### config.mk
export PLATFORM = ihp-sg13g2
export DESIGN_NAME = line_clear_scanner_flat
export DESIGN_NICKNAME = d
export VERILOG_FILES = /design/src/rtl/line_clear_scanner_pkg.sv /design/src/rtl/line_clear_scanner_if.sv /design/src/rtl/line_clear_scanner_row_full_check.sv /design/src/rtl/line_clear_scanner.sv /design/src/flat_wrapper.sv
export SDC_FILE = /design/constraint.sdc
export NUM_CORES = 1
export LEC_CHECK = 0
export ABC_AREA = 1
export BUFFER_PORTS_ARGS = -buffer_cell sg13g2_buf_2
export CAP_MARGIN = 20
export CORE_UTILIZATION = 59
export CTS_BUF_LIST = sg13g2_buf_16
export DETAILED_ROUTE_END_ITERATION = 8
export PLACE_DENSITY_LB_ADDON = 0.3
export SYNTH_ARGS = -nofsm -noshare
export SYNTH_HDL_FRONTEND = slang
export SYNTH_SLANG_ARGS = --single-unit
### constraint.sdc
create_clock -name clk -period 2.73 [get_ports clk]
set_input_delay 0.273 -clock clk [delete_from_list [all_inputs] [get_ports clk]]
set_output_delay 0.273 -clock clk [all_outputs]
set_load 0.03 [all_outputs]
### src/rtl/line_clear_scanner_pkg.sv
// Shared constants, types and helpers for the line-clear scanner.
// Board geometry, empty-cell colour and the scan FSM encoding live here.
package line_clear_scanner_pkg;

   localparam int COLS    = 10;
   localparam int ROWS    = 20;
   localparam int DATA_W  = 16;
   localparam int TIMEOUT = 1024;
   localparam int TIMER_W = $clog2(TIMEOUT);

   localparam logic [DATA_W-1:0] BG_COLOR = 16'h000F;
   localparam logic [2:0]        MAX_RUN  = 3'd4;

   typedef logic [COLS-1:0][DATA_W-1:0] row_t;

   typedef enum logic [2:0] {
      S_IDLE,
      S_REQ,
      S_WAIT,
      S_EVAL,
      S_CLR_WAITVS,
      S_CLR_WAITLOW,
      S_FIN
   } scan_state_t;

   function automatic logic [15:0] sat_add(input logic [15:0] acc, input logic [2:0] inc);
      logic [16:0] sum;
      sum = {1'b0, acc} + {14'd0, inc};
      return sum[16] ? 16'hFFFF : sum[15:0];
   endfunction

endpackage

### src/rtl/line_clear_scanner_if.sv
// Handshake bundle between the scanner (master) and the VRAM row path / game logic (slave).
// The scanner owns row requests, clear commands and status; the slave owns row data and timing.
interface line_clear_scanner_if;
   import line_clear_scanner_pkg::*;

   logic        start;
   logic        vs;
   logic        row_ready;
   row_t        read_reg;
   logic        row_ld;
   logic [7:0]  row;
   logic [7:0]  clear_row;
   logic [7:0]  clear_num_rows;
   logic        clear_the_row_ho;
   logic        busy;
   logic        done;
   logic [15:0] total_lines;

   modport master (
      input  start, vs, row_ready, read_reg,
      output row_ld, row, clear_row, clear_num_rows, clear_the_row_ho, busy, done, total_lines
   );

   modport slave (
      output start, vs, row_ready, read_reg,
      input  row_ld, row, clear_row, clear_num_rows, clear_the_row_ho, busy, done, total_lines
   );

endinterface

### src/rtl/line_clear_scanner_row_full_check.sv
// Combinational row-full detector: a row is full when no cell holds the background colour.
module line_clear_scanner_row_full_check
   import line_clear_scanner_pkg::*;
(
   input  row_t cells,
   output logic full
);

   always_comb begin
      full = 1'b1;
      for (int c = 0; c < COLS; c++) begin
         if (cells[c] == BG_COLOR) full = 1'b0;
      end
   end

endmodule

### src/rtl/line_clear_scanner.sv
// Bottom-up playfield scanner: reads rows through the VRAM handshake, finds the lowest run of
// full rows (up to four), commands the writer to collapse it across one vblank, and rescans.
module line_clear_scanner
   import line_clear_scanner_pkg::*;
(
   input  logic                  clk,
   input  logic                  reset,
   line_clear_scanner_if.master  bus
);

   scan_state_t        state_q, state_d;
   logic [7:0]         r_q, r_d;
   logic [2:0]         run_q, run_d;
   logic [TIMER_W-1:0] timer_q, timer_d;
   row_t               buf_q, buf_d;
   logic [7:0]         clear_row_q, clear_row_d;
   logic [7:0]         clear_num_q, clear_num_d;
   logic [15:0]        total_q, total_d;
   logic               row_ld_q, row_ld_d;
   logic               ho_q, ho_d;
   logic               busy_q, busy_d;
   logic               done_q, done_d;

   logic               full;
   logic [2:0]         run_upd;

   line_clear_scanner_row_full_check u_full (
      .cells (buf_q),
      .full  (full)
   );

   // NOTE: every always_comb target gets a default first; a path that skips one would infer a latch.
   always_comb begin
      state_d     = state_q;
      r_d         = r_q;
      run_d       = run_q;
      timer_d     = timer_q;
      buf_d       = buf_q;
      clear_row_d = clear_row_q;
      clear_num_d = clear_num_q;
      total_d     = total_q;

      run_upd = run_q;
      if (full && run_q < MAX_RUN) run_upd = run_q + 3'd1;

      case (state_q)
         S_IDLE: begin
            if (bus.start) begin
               r_d     = 8'(ROWS - 1);
               run_d   = '0;
               state_d = S_REQ;
            end
         end
         S_REQ: begin
            timer_d = '0;
            state_d = S_WAIT;
         end
         S_WAIT: begin
            if (bus.row_ready) begin
               buf_d   = bus.read_reg;
               state_d = S_EVAL;
            end else if (timer_q == TIMER_W'(TIMEOUT - 1)) begin
               state_d = S_REQ;
            end else begin
               timer_d = timer_q + TIMER_W'(1);
            end
         end
         S_EVAL: begin
            run_d = run_upd;
            if (full && run_q == '0) clear_row_d = r_q;
            // A run ends at four rows, at the first non-full row above it, or at the top row.
            if (run_upd == MAX_RUN || (!full && run_q != '0) || (r_q == '0 && run_upd != '0)) begin
               clear_num_d = {5'd0, run_upd};
               state_d     = S_CLR_WAITVS;
            end else if (r_q == '0) begin
               state_d = S_FIN;
            end else begin
               r_d     = r_q - 8'd1;
               state_d = S_REQ;
            end
         end
         S_CLR_WAITVS: begin
            if (bus.vs) state_d = S_CLR_WAITLOW;
         end
         S_CLR_WAITLOW: begin
            if (!bus.vs) begin
               total_d = sat_add(total_q, run_q);
               run_d   = '0;
               r_d     = 8'(ROWS - 1);
               state_d = S_REQ;
            end
         end
         S_FIN:   state_d = S_IDLE;
         default: state_d = S_IDLE;
      endcase

      // Status outputs follow the next state so they register alongside it.
      row_ld_d = (state_d == S_REQ);
      ho_d     = (state_d == S_CLR_WAITVS) || (state_d == S_CLR_WAITLOW);
      busy_d   = (state_d != S_IDLE) && (state_d != S_FIN);
      done_d   = (state_d == S_FIN);
   end

   // NOTE: sequential state uses non-blocking assignments so every flop samples pre-edge values.
   always_ff @(posedge clk) begin
      if (reset) begin
         state_q     <= S_IDLE;
         r_q         <= 8'(ROWS - 1);
         run_q       <= '0;
         timer_q     <= '0;
         clear_row_q <= '0;
         clear_num_q <= '0;
         total_q     <= '0;
         row_ld_q    <= 1'b0;
         ho_q        <= 1'b0;
         busy_q      <= 1'b0;
         done_q      <= 1'b0;
      end else begin
         state_q     <= state_d;
         r_q         <= r_d;
         run_q       <= run_d;
         timer_q     <= timer_d;
         clear_row_q <= clear_row_d;
         clear_num_q <= clear_num_d;
         total_q     <= total_d;
         row_ld_q    <= row_ld_d;
         ho_q        <= ho_d;
         busy_q      <= busy_d;
         done_q      <= done_d;
      end
   end

   // NOTE: the row buffer is pure datapath, always written in WAIT before EVAL reads it, so it has no reset.
   always_ff @(posedge clk) begin
      buf_q <= buf_d;
   end

   assign bus.row_ld           = row_ld_q;
   assign bus.row              = r_q;
   assign bus.clear_row        = clear_row_q;
   assign bus.clear_num_rows   = clear_num_q;
   assign bus.clear_the_row_ho = ho_q;
   assign bus.busy             = busy_q;
   assign bus.done             = done_q;
   assign bus.total_lines      = total_q;

endmodule

### src/flat_wrapper.sv
// flat-port wrapper written by rule: the top's interface ports become plain ports
module line_clear_scanner_flat import line_clear_scanner_pkg::*;
  (clk, reset, bus_start, bus_vs, bus_row_ready, bus_read_reg, bus_row_ld, bus_row, bus_clear_row, bus_clear_num_rows, bus_clear_the_row_ho, bus_busy, bus_done, bus_total_lines);
  line_clear_scanner_if bus_i ();
  input  logic clk;
  input  logic reset;
  input wire logic [$bits(bus_i.start)-1:0] bus_start;
  input wire logic [$bits(bus_i.vs)-1:0] bus_vs;
  input wire logic [$bits(bus_i.row_ready)-1:0] bus_row_ready;
  input wire logic [$bits(bus_i.read_reg)-1:0] bus_read_reg;
  output wire logic [$bits(bus_i.row_ld)-1:0] bus_row_ld;
  output wire logic [$bits(bus_i.row)-1:0] bus_row;
  output wire logic [$bits(bus_i.clear_row)-1:0] bus_clear_row;
  output wire logic [$bits(bus_i.clear_num_rows)-1:0] bus_clear_num_rows;
  output wire logic [$bits(bus_i.clear_the_row_ho)-1:0] bus_clear_the_row_ho;
  output wire logic [$bits(bus_i.busy)-1:0] bus_busy;
  output wire logic [$bits(bus_i.done)-1:0] bus_done;
  output wire logic [$bits(bus_i.total_lines)-1:0] bus_total_lines;
  assign bus_i.start = bus_start;
  assign bus_i.vs = bus_vs;
  assign bus_i.row_ready = bus_row_ready;
  assign bus_i.read_reg = bus_read_reg;
  assign bus_row_ld = bus_i.row_ld;
  assign bus_row = bus_i.row;
  assign bus_clear_row = bus_i.clear_row;
  assign bus_clear_num_rows = bus_i.clear_num_rows;
  assign bus_clear_the_row_ho = bus_i.clear_the_row_ho;
  assign bus_busy = bus_i.busy;
  assign bus_done = bus_i.done;
  assign bus_total_lines = bus_i.total_lines;
  line_clear_scanner u_core (.clk(clk), .reset(reset), .bus(bus_i));
endmodule
==> results.md, run 1 <==
* Cts repair resizes at 0
* DRT iter0 DRCs at 324
* CP startpoint kind: flop
* Reg area at 0.0105 sq mm
* Fin area at 0.0224 sq mm
* WL Metal4 at 581 um
* CTS Buffer Depth at 3
* Post-DP HPWL at 25000 um
* # IOs at 209
* Max-fanout violation count at 0
* Clock root cell: buf_16
* Netlist Area Pre-Place at 0.0175 sq mm
* Number of fill cells in the layout at 1166
* P per Cell Area at 456 mW/mm^2
* Pint at 0.00844 W
* Peak VDD IR at 5.57 mV
* Antenna Cells at 0
* P_leak at 590 nW
* Yosys Warn Count at 1
* Non-Filler Instances at 1335
* Pins over their slew limit at 0
* Largest net degree at the start of global routing at 9
* Vias in the first global route at 7187
* I/O Buffers at 203
* Nets at 1500
* Routed wire length per instance at 23.4 um
* DRT Wirelength at 31200 um
* Max-cap violations at 0
* Initial Util at 59.8%
* Worst setup EP type: flop
* Routed vias at 6771
* Hold Violations, Final at 0
* Placed inst area at 0.0209 sq mm
* Post-CTS setup buffers at 0
* Fmax at 474 MHz
* Worst path required time at 2840 ps
* Wl on Metal2 at 17300 um
* First-pass GRT wire length at 47900 um
* Sequential area share after synthesis at 60.3%
* Initial antenna violation count at 0
* Placer Congestion at 0.552
* Crit path DAT at 2220 ps
* Status: complete, no violations
* Core Area at 0.0292 sq mm
* Die Y at 207 um
* Tap Count at 0
* GRT Overall Usage at 9.63%
* Fraction of layout cells with a size suffix above 1 at 18.7%
* Count of different cell masters after synthesis at 32
* Pre-antenna DRT Iters at 4
* HP Class: in2reg
* P_sw at 0.00176 W
* Setup Skew at 5.95 ps
* Crit path time final at 2110 ps
* Slew at the pin closest to its max-slew limit at 471 ps
* Die W at 207 um
* Design Power at 0.0102 W
* Switching share of total power at 17.2%
* Area of the multi-input gates at 0.00625 sq mm
* Hold_buf cts at 0
* Num CTS Buffers at 32
* DP Cell Count at 1301
* Worst-path clk slew at 20 ps
* CP max FO at 7
* RSZ-0062 raised after global routing: false
* Clock network fraction of total power at 25.7%
* Worst setup path class: reg2reg
* Core Rows at 45
* Final ANT Viol Nets at 0
* Clk Latency, worst-skew pair at 250 ps
* Combinational fraction of design power at 12.7%
* CTS tree: done
* Routed wl Metal3 at 13400 um
* Setup TNS at 0 ps
* Avg Vias per Cell at 5.07
* Post-Syn Instances at 881
* Count of state elements after synthesis at 215
* Most frequent cells in the layout: 215 x dfrbpq_1, 215 x tiehi, 203 x buf_2, 158 x mux2_1, 120 x nand2_1
* Layout area overhead at 28.0%
* Fin crit share at 77.2%
* Overflow after GRT at 0
* Die area at 0.0429 sq mm
* Clock Sinks at 215
* Htree depth at 2
* Synthesized area per cell at 19.8 sq um
* Residual DRC at 0
* Setup Viol. Count Final at 0
* Slew HR at 81.2%
* Sequential share of power at 61.6%
* Highest routed layer: Metal4
==> stage by stage <==
stage / hold slack (ps) / worst slack (ps) / utilization, %
after floorplan: 265 / 940 / -
after global placement: 277 / 819 / 71.4
after detailed placement: 281 / 646 / 71.4
after CTS: 185 / 593 / 76.5
after global routing: 188 / 360 / 76.5
final: 206 / 622 / 76.5
==> cells by family (layout without fill, tap and decap cells) <==
| logic type | Yosys count | in the layout | share of synthesized area (%) |
|---|---|---|---|
| muxes | 158 | 158 | 16.4 |
| buffers and inverters | 104 | 340 | 3.87 |
| other | 2 | 220 | 0.0831 |
| xor gates and xnor gates | 16 | 16 | 1.33 |
| AOI/OAI and AO/OA | 73 | 73 | 3.80 |
| and+or+nand+nor | 313 | 313 | 14.2 |
| DFF | 215 | 215 | 60.3 |
==> area by class of cell <==
class / instances / share of cell area (%)
clock buffer: 33 / 6.69
clock inverter: 1 / 0.0243
inverter: 64 / 1.57
multi-input combinational: 560 / 27.9
sequential: 215 / 47.1
tie: 220 / 7.14
timing repair buffer: 242 / 9.53
==> critical path, stage by stage, from the launching register on <==
cell	delay [ps]
dfrbpq_1	220
xor2_1	160
inv_1	50
o21ai_1	150
nand2_2	80
nand2_2	50
nand4_1	300
nor4_2	190
nand2_1	130
nor4_1	180
nand2b_1	200
buf_1	170
a21oi_1	100
==> power groups by stage <==
stage	Sequential [W]	Combinational, W	Clock [W]
2_1_floorplan	0.00619	0.00100	0
3_3_place_gp	0.00627	0.00124	0
3_5_place_dp	0.00632	0.00127	0
4_1_cts	0.00629	0.00130	0.00265
5_1_grt	0.00638	0.00144	0.00275
6_report	0.00628	0.00129	0.00263
==> state kept, by name, summed over array words and instances (netlist names) <==
| register | cells |
|---|---|
| u_core.bus.busy | 1 |
| u_core.bus.clear_the_row_ho | 1 |
| u_core.bus.row_ld | 1 |
| u_core.state_q | 3 |
| u_core.bus.row | 8 |
| u_core.bus.clear_num_rows | 3 |
| u_core.buf_q | 160 |
| u_core.bus.done | 1 |
| u_core.bus.total_lines | 16 |
| u_core.run_q | 3 |
| u_core.timer_q | 10 |
| u_core.bus.clear_row | 8 |
==> synthesized netlist by cell type <==
library cell | instances | area share [%]
a21oi_1 | 48 | 2.5
a22oi_1 | 1 | 0.062
and2_1 | 1 | 0.052
and3_1 | 1 | 0.073
buf_1 | 32 | 1.3
buf_2 | 6 | 0.31
buf_4 | 1 | 0.083
buf_8 | 1 | 0.13
dfrbpq_1 | 215 | 60
inv_1 | 62 | 1.9
inv_2 | 2 | 0.083
mux2_1 | 158 | 16
nand2_1 | 120 | 5.0
nand2_2 | 2 | 0.12
nand2b_1 | 8 | 0.42
nand3_1 | 21 | 1.1
nand3b_1 | 2 | 0.15
nand4_1 | 7 | 0.44
nor2_1 | 113 | 4.7
nor2_2 | 5 | 0.31
nor2b_1 | 4 | 0.21
nor2b_2 | 1 | 0.073
nor3_1 | 22 | 1.1
nor3_2 | 2 | 0.19
nor4_1 | 2 | 0.12
nor4_2 | 1 | 0.12
o21ai_1 | 24 | 1.2
or2_1 | 1 | 0.052
tiehi | 1 | 0.042
tielo | 1 | 0.042
xnor2_1 | 12 | 1.0
xor2_1 | 4 | 0.33
==> final timing paths <==
path / start / endpoint / slack (ps) / depth (start not counted)
max: u_core.run_q[1]$_SDFFE_PP0P_ / u_core.bus.total_lines[11]$_SDFFE_PP0P_ / 620 / 12
min: reset / u_core.run_q[0]$_SDFFE_PP0P_ / 210 / 2
max reg2reg: u_core.run_q[1]$_SDFFE_PP0P_ / u_core.bus.total_lines[11]$_SDFFE_PP0P_ / 620 / 12
min reg2reg: u_core.timer_q[9]$_SDFFE_PP0P_ / u_core.timer_q[9]$_SDFFE_PP0P_ / 280 / 2
==> metal layers <==
metal   vias up  global-route usage, %
Metal5        -                      0
Metal4        0                 0.0725
Metal3       88                   15.1
Metal2     2893                   24.3
Metal1     3790                      -
(Power assumes the default switching activity.)
==> run 2, diff against run 1 <==
Settings changed: CORE_UTILIZATION 59 to 50.
Clock period 2.73 ns to 1.8 ns, I/O delays scaled along.
==> results.md, run 2 (same netlist as run 1, synthesis figures left out) <==
* DRT Wirelength at 31600 um (+1.3%)
* Setup Skew at 4.60 ps (-1.35 ps)
* Die W at 222 um (+7.2%)
* Slew at the pin closest to its max-slew limit at 430 ps (-41.0 ps)
* Vias in the first global route at 7251 (+0.89%)
* Clock root cell: buf_16
* Placer Congestion at 0.546 (-0.94%)
* RR Endpoint: u_core.bus.total_lines[7]$_SDFFE_PP0P_
* Worst setup EP type: flop
* First-pass GRT wire length at 47600 um (-0.68%)
* Crit path DAT at 1960 ps (-260 ps)
* P_leak at 868 nW (+47%)
* Overflow after GRT at 0 (unchanged)
* R2r worst-path depth at 16 (+4)
* DRT iter0 DRCs at 296 (-8.6%)
* Worst setup path class: reg2reg
* Core Rows at 49 (+8.9%)
* Number of fill cells in the layout at 1632 (+40%)
* Design Power at 0.0155 W (+52%)
* Hold Violations, Final at 0 (unchanged)
* Largest net degree at the start of global routing at 9 (unchanged)
* Most frequent cells in the layout: 215 x tiehi, 213 x dfrbpq_1, 212 x buf_2, 158 x mux2_1, 106 x nand2_1
* Clk Latency, worst-skew pair at 250 ps (about the same)
* Avg Vias per Cell at 4.95 (-2.5%)
* Initial Util at 50.7% (-9.1 points)
* Reg area at 0.0105 sq mm (about the same)
* Slew HR at 82.9% (+1.6 points)
* RSZ-0062 raised after global routing: true
* Fmax at 544 MHz (+15%)
* Pins over their slew limit at 0 (unchanged)
* # IOs at 209 (unchanged)
* Max-cap violations at 0 (unchanged)
* Hold depth at 3 (+1)
* I/O Buffers at 203 (unchanged)
* Setup slack after layout at -39.1 ps (-661 ps)
* Antenna Cells at 0 (unchanged)
* Area of the multi-input gates at 0.00642 sq mm (+2.7%)
* Hold worst-path end: u_core.buf_q[2]$_DFFE_PP_
* Fin crit share at 102% (+25 points)
* CP startpoint kind: flop
* Worst path required time at 1920 ps (-920 ps)
* RR Startpoint: u_core.run_q[1]$_SDFFE_PP0P_
* Layout area overhead at 31.8%
* Flop2flop setup slack at -40 ps (-660 ps)
* Failing checks: setup timing
* Die Y at 222 um (+7.2%)
* Hold_buf cts at 0 (unchanged)
* Peak VDD IR at 9.32 mV (+67%)
* Residual DRC at 0 (unchanged)
* Clock Sinks at 215 (unchanged)
* Post-DP HPWL at 25000 um (-0.19%)
* Core Area at 0.0345 sq mm (+18%)
* Status: finished, violations left
* GRT Overall Usage at 8.27% (-1.4 points)
* Fraction of layout cells with a size suffix above 1 at 21.9% (+3.2 points)
* Largest register FFs at 160 (unchanged)
* P per Cell Area at 674 mW/mm^2 (+48%)
* Hold slack at 108 ps (-98.3 ps)
* Setup Viol. Count Final at 2 (+2)
* Final ANT Viol Nets at 0 (unchanged)
* HP Class: in2reg
* Hold path startpoint: bus_read_reg[2]
* Initial antenna violation count at 0 (unchanged)
* Final core occ at 66.8% (-9.8 points)
* Num CTS Buffers at 32 (unchanged)
* Routed wire length per instance at 22.8 um (-2.5%)
* Tap Count at 0 (unchanged)
* Commonest non-fill, non-tap cell in the layout: tiehi
* Biggest register: u_core.buf_q
* CTS Buffer Depth at 3 (unchanged)
* Routed vias at 6859 (+1.3%)
* Die area at 0.0493 sq mm (+15%)
* Max-fanout violation count at 0 (unchanged)
* Pre-antenna DRT Iters at 4 (unchanged)
* CTS tree: done
* CP max FO at 3 (-4)
* Nets at 1552 (+3.5%)
* Htree depth at 2 (unchanged)
* Worst-path clk slew at 20 ps (about the same)
* Crit path time final at 1840 ps (-269 ps)
run 2: per-layer routing:
metal,GRT usage (%),wire [um]
Metal3,13.5,14000
Metal4,0,352
Metal5,0,0
Metal2,20.2,17300
run 2: through the flow:
step	setup slack (ps)	cells	instance area (sq um)	setup TNS, ps
4_1_cts	7.60	1367	22700	0
5_1_grt	-172	1387	23000	-1280
3_3_place_gp	14.4	1329	21100	0
2_1_floorplan	9.68	1099	19100	0
6_report	-39.1	1387	23000	-42.1
3_5_place_dp	-58.4	1330	21100	-325
run 2: area by class of cell:
type / instances / share of cell area [%]
timing repair buffer: 294 / 11.4
inverter: 64 / 1.55
multi-input combinational: 560 / 27.9
clock buffer: 33 / 6.50
clock inverter: 1 / 0.0236
tie: 220 / 6.93
sequential: 215 / 45.8
run 2: how the worst max path moves through the flow:
stage / depth (start not counted) / slack (ps) / endpoint / start
4_1_cts: 14 / 8 / u_core.bus.total_lines[14]$_SDFFE_PP0P_ / u_core.run_q[1]$_SDFFE_PP0P_
2_1_floorplan: 12 / 10 / u_core.bus.total_lines[14]$_SDFFE_PP0P_ / u_core.bus.total_lines[1]$_SDFFE_PP0P_
6_report: 16 / -40 / u_core.bus.total_lines[7]$_SDFFE_PP0P_ / u_core.run_q[1]$_SDFFE_PP0P_
5_1_grt: 16 / -170 / u_core.bus.total_lines[7]$_SDFFE_PP0P_ / u_core.bus.total_lines[1]$_SDFFE_PP0P_
3_3_place_gp: 16 / 10 / u_core.bus.row[1]$_SDFFE_PP1P_ / u_core.buf_q[128]$_DFFE_PP_
3_5_place_dp: 16 / -60 / u_core.bus.row[5]$_SDFFE_PP0P_ / u_core.buf_q[136]$_DFFE_PP_
run 2: where the power goes:
| part | switching (W) | internal (W) |
|---|---|---|
| Combinational | 0.000753 | 0.00125 |
| Sequential | 0.000576 | 0.00894 |
| Clock | 0.00134 | 0.00267 |
| Total | 0.00267 | 0.0129 |
run 2: worst max-delay path: stages, from the launching register on:
cell and delay, ps:
dfrbpq_2 190, xor2_1 120, inv_1 50, o21ai_1 150
nand2_2 80, nand2_2 50, nand4_1 120, buf_2 130
nor3_2 140, buf_1 110, buf_1 80, buf_1 70
buf_1 70, buf_1 70, buf_1 80, xnor2_1 130
a21oi_2 90
run 2: repair_timing:
action	CTS	global route
endpoints found under the setup margin	9	43
resized for setup	0	48
pin swaps	1	20
setup buffers	3	20
==> run 3, diff against run 2 <==
Settings changed: CORE_UTILIZATION 50 to 45, PLACE_DENSITY from default to 0.71, PLACE_DENSITY_LB_ADDON 0.3 to default, SKIP_CTS_REPAIR_TIMING from default to 1.
==> results.md, run 3 (same netlist as run 1, synthesis figures left out) <==
* Status: complete, no violations
* Die area at 0.0539 sq mm (+9.3%)
* Pint at 0.0128 W (-0.11%)
* Residual DRC at 0 (unchanged)
* Post-DP HPWL at 26100 um (+4.4%)
* Clock network fraction of total power at 26.0% (+0.2 points)
* CTS Buffer Depth at 3 (unchanged)
* Initial Util at 46.1% (-4.6 points)
* # IOs at 209 (unchanged)
* Max-cap violations at 0 (unchanged)
* WL Metal4 at 476 um (+35%)
* Most frequent cells in the layout: 215 x tiehi, 213 x dfrbpq_1, 209 x buf_2, 158 x mux2_1, 108 x nand2_1
* Highest routed layer: Metal5
* DRT iter0 DRCs at 281 (-5.1%)
* Worst setup EP type: flop
* Routed vias at 6865 (+0.087%)
* Fin crit share at 95.8% (-6.4 points)
* Fraction of layout cells with a size suffix above 1 at 20.9% (-1.0 points)
* Largest register FFs at 160 (unchanged)
* RSZ-0062 raised after global routing: true
* Layout area overhead at 31.3%
* Wl on Metal2 at 17400 um (+0.53%)
* DRT Wirelength at 32400 um (+2.6%)
* Die W at 232 um (+4.6%)
* Slew at the pin closest to its max-slew limit at 445 ps (+15.3 ps)
* Sequential share of power at 61.2% (about the same)
* Pins over their slew limit at 0 (unchanged)
* Slowest-stage cell, CP: nand4_1
* CP startpoint kind: flop
* CP max FO at 5 (+2)
* Setup Viol. Count Final at 0 (-2)
* Commonest non-fill, non-tap cell in the layout: tiehi
* Avg Vias per Cell at 4.94 (about the same)
* Clk Latency, worst-skew pair at 250 ps (about the same)
* Die Y at 232 um (+4.6%)
* HP Class: in2reg
* Largest net degree at the start of global routing at 9 (unchanged)
* Overflow after GRT at 0 (unchanged)
* Worst setup path class: reg2reg
* Placer Congestion at 0.540 (-1.2%)
* Crit path DAT at 1860 ps (-100 ps)
* Clock root cell: buf_16
* Area of the multi-input gates at 0.00635 sq mm (-0.99%)
* Core Rows at 51 (+4.1%)
* P_sw at 0.00268 W (+0.37%)
* Clock Sinks at 215 (unchanged)
* Slew HR at 82.2% (-0.61 points)
* Non-Filler Instances at 1389 (+0.14%)
* Num CTS Buffers at 32 (unchanged)
* Reg area at 0.0105 sq mm (unchanged)
* Worst path required time at 1930 ps (about the same)
* CTS tree: done
* Vias in the first global route at 7479 (+3.1%)
* Number of fill cells in the layout at 1971 (+21%)
* DP Cell Count at 1332 (+0.15%)
* Antenna Cells at 0 (unchanged)
* Pre-antenna DRT Iters at 4 (unchanged)
* P per Cell Area at 676 mW/mm^2 (+0.32%)
* First-pass GRT wire length at 49700 um (+4.5%)
* Nets at 1554 (+0.13%)
* Max-fanout violation count at 0 (unchanged)
* Crit path time final at 1720 ps (-115 ps)
* Final ANT Viol Nets at 0 (unchanged)
* Biggest register: u_core.buf_q
* Hold slack at 103 ps (-5.18 ps)
* Htree depth at 2 (unchanged)
* Fmax at 580 MHz (+6.7%)
* Combinational fraction of design power at 12.8% (about the same)
* Hold Violations, Final at 0 (unchanged)
* Setup Skew at 5.62 ps (+1.02 ps)
* Worst path cell trace: xor2_1 -> inv_1 -> o21ai_1 -> nand2_2 -> nand2_2 -> nand4_1 -> buf_2 -> nor3_2 -> nand3b_1 -> nor3_2 -> nand4_1 -> nor2_2 -> nor2_2
* Worst-path clk slew at 20 ps (about the same)
* I/O Buffers at 203 (unchanged)
* Tap Count at 0 (unchanged)
* Peak VDD IR at 8.61 mV (-7.6%)
* Switching share of total power at 17.3% (+0.067 points)
* Core Area at 0.0379 sq mm (+10%)
* Routed wl Metal3 at 14600 um (+4.2%)
* CP peak stage delay at 200 ps (about the same)
* Setup TNS at 0 ps (+42.1 ps)
* P_leak at 1070 nW (+24%)
* Initial antenna violation count at 0 (unchanged)
* GRT Overall Usage at 7.82% (-0.45 points)
* Routed wire length per instance at 23.3 um (+2.4%)
## run 3: routing by layer
| metal | global-route usage [%] | up-vias |
|---|---|---|
| Metal5 | 0 | - |
| Metal3 | 13.0 | 77 |
| Metal4 | 0.0726 | 2 |
| Metal2 | 18.8 | 2904 |
| Metal1 | - | 3882 |
## run 3: final timing paths
kind	start	endpoint	slack, ps	cells after the start
setup / recovery	u_core.bus.total_lines[1]$_SDFFE_PP0P_	u_core.bus.total_lines[14]$_SDFFE_PP0P_	80	13
setup reg to reg	u_core.bus.total_lines[1]$_SDFFE_PP0P_	u_core.bus.total_lines[14]$_SDFFE_PP0P_	80	13
hold / removal	bus_read_reg[2]	u_core.buf_q[2]$_DFFE_PP_	100	3
hold reg to reg	u_core.bus.clear_row[4]$_SDFFE_PP0P_	u_core.bus.clear_row[4]$_SDFFE_PP0P_	280	2
## run 3: power by group through the flow
stage	Clock, W	Combinational (W)	Sequential [W]
5_1_grt	0.00426	0.00222	0.00966
6_report	0.00404	0.00198	0.00950
3_5_place_dp	0	0.00196	0.00958
3_3_place_gp	0	0.00192	0.00951
2_1_floorplan	0	0.00152	0.00939
4_1_cts	0.00410	0.00199	0.00953
## run 3: worst max-delay path: cells and delay by family, from the launching register on
kind | cells | cell delay, ps
xor+xnor | 1 | 110
compound gates | 1 | 160
flops | 1 | 190
buf+inv | 2 | 160
simple gates | 9 | 970
## run 3: metrics by stage
step	utilization, %	setup slack [ps]	power, W	cell area (sq um)
detailed placement	55.7	-40.7	0.0115	21100
finish	60.5	75.8	0.0155	22900
global placement	55.7	27.6	0.0114	21100
floorplan	-	9.68	0.0109	19100
global route	60.5	-71.6	0.0161	22900
CTS	59.7	-50.7	0.0156	22600
## run 3: layout make-up
cell class / instances / area share (%)
clock buffer: 33 / 6.52
timing repair buffer: 296 / 11.3
multi-input combinational: 560 / 27.7
tie: 220 / 6.96
inverter: 64 / 1.57
sequential: 215 / 45.9
clock inverter: 1 / 0.0237
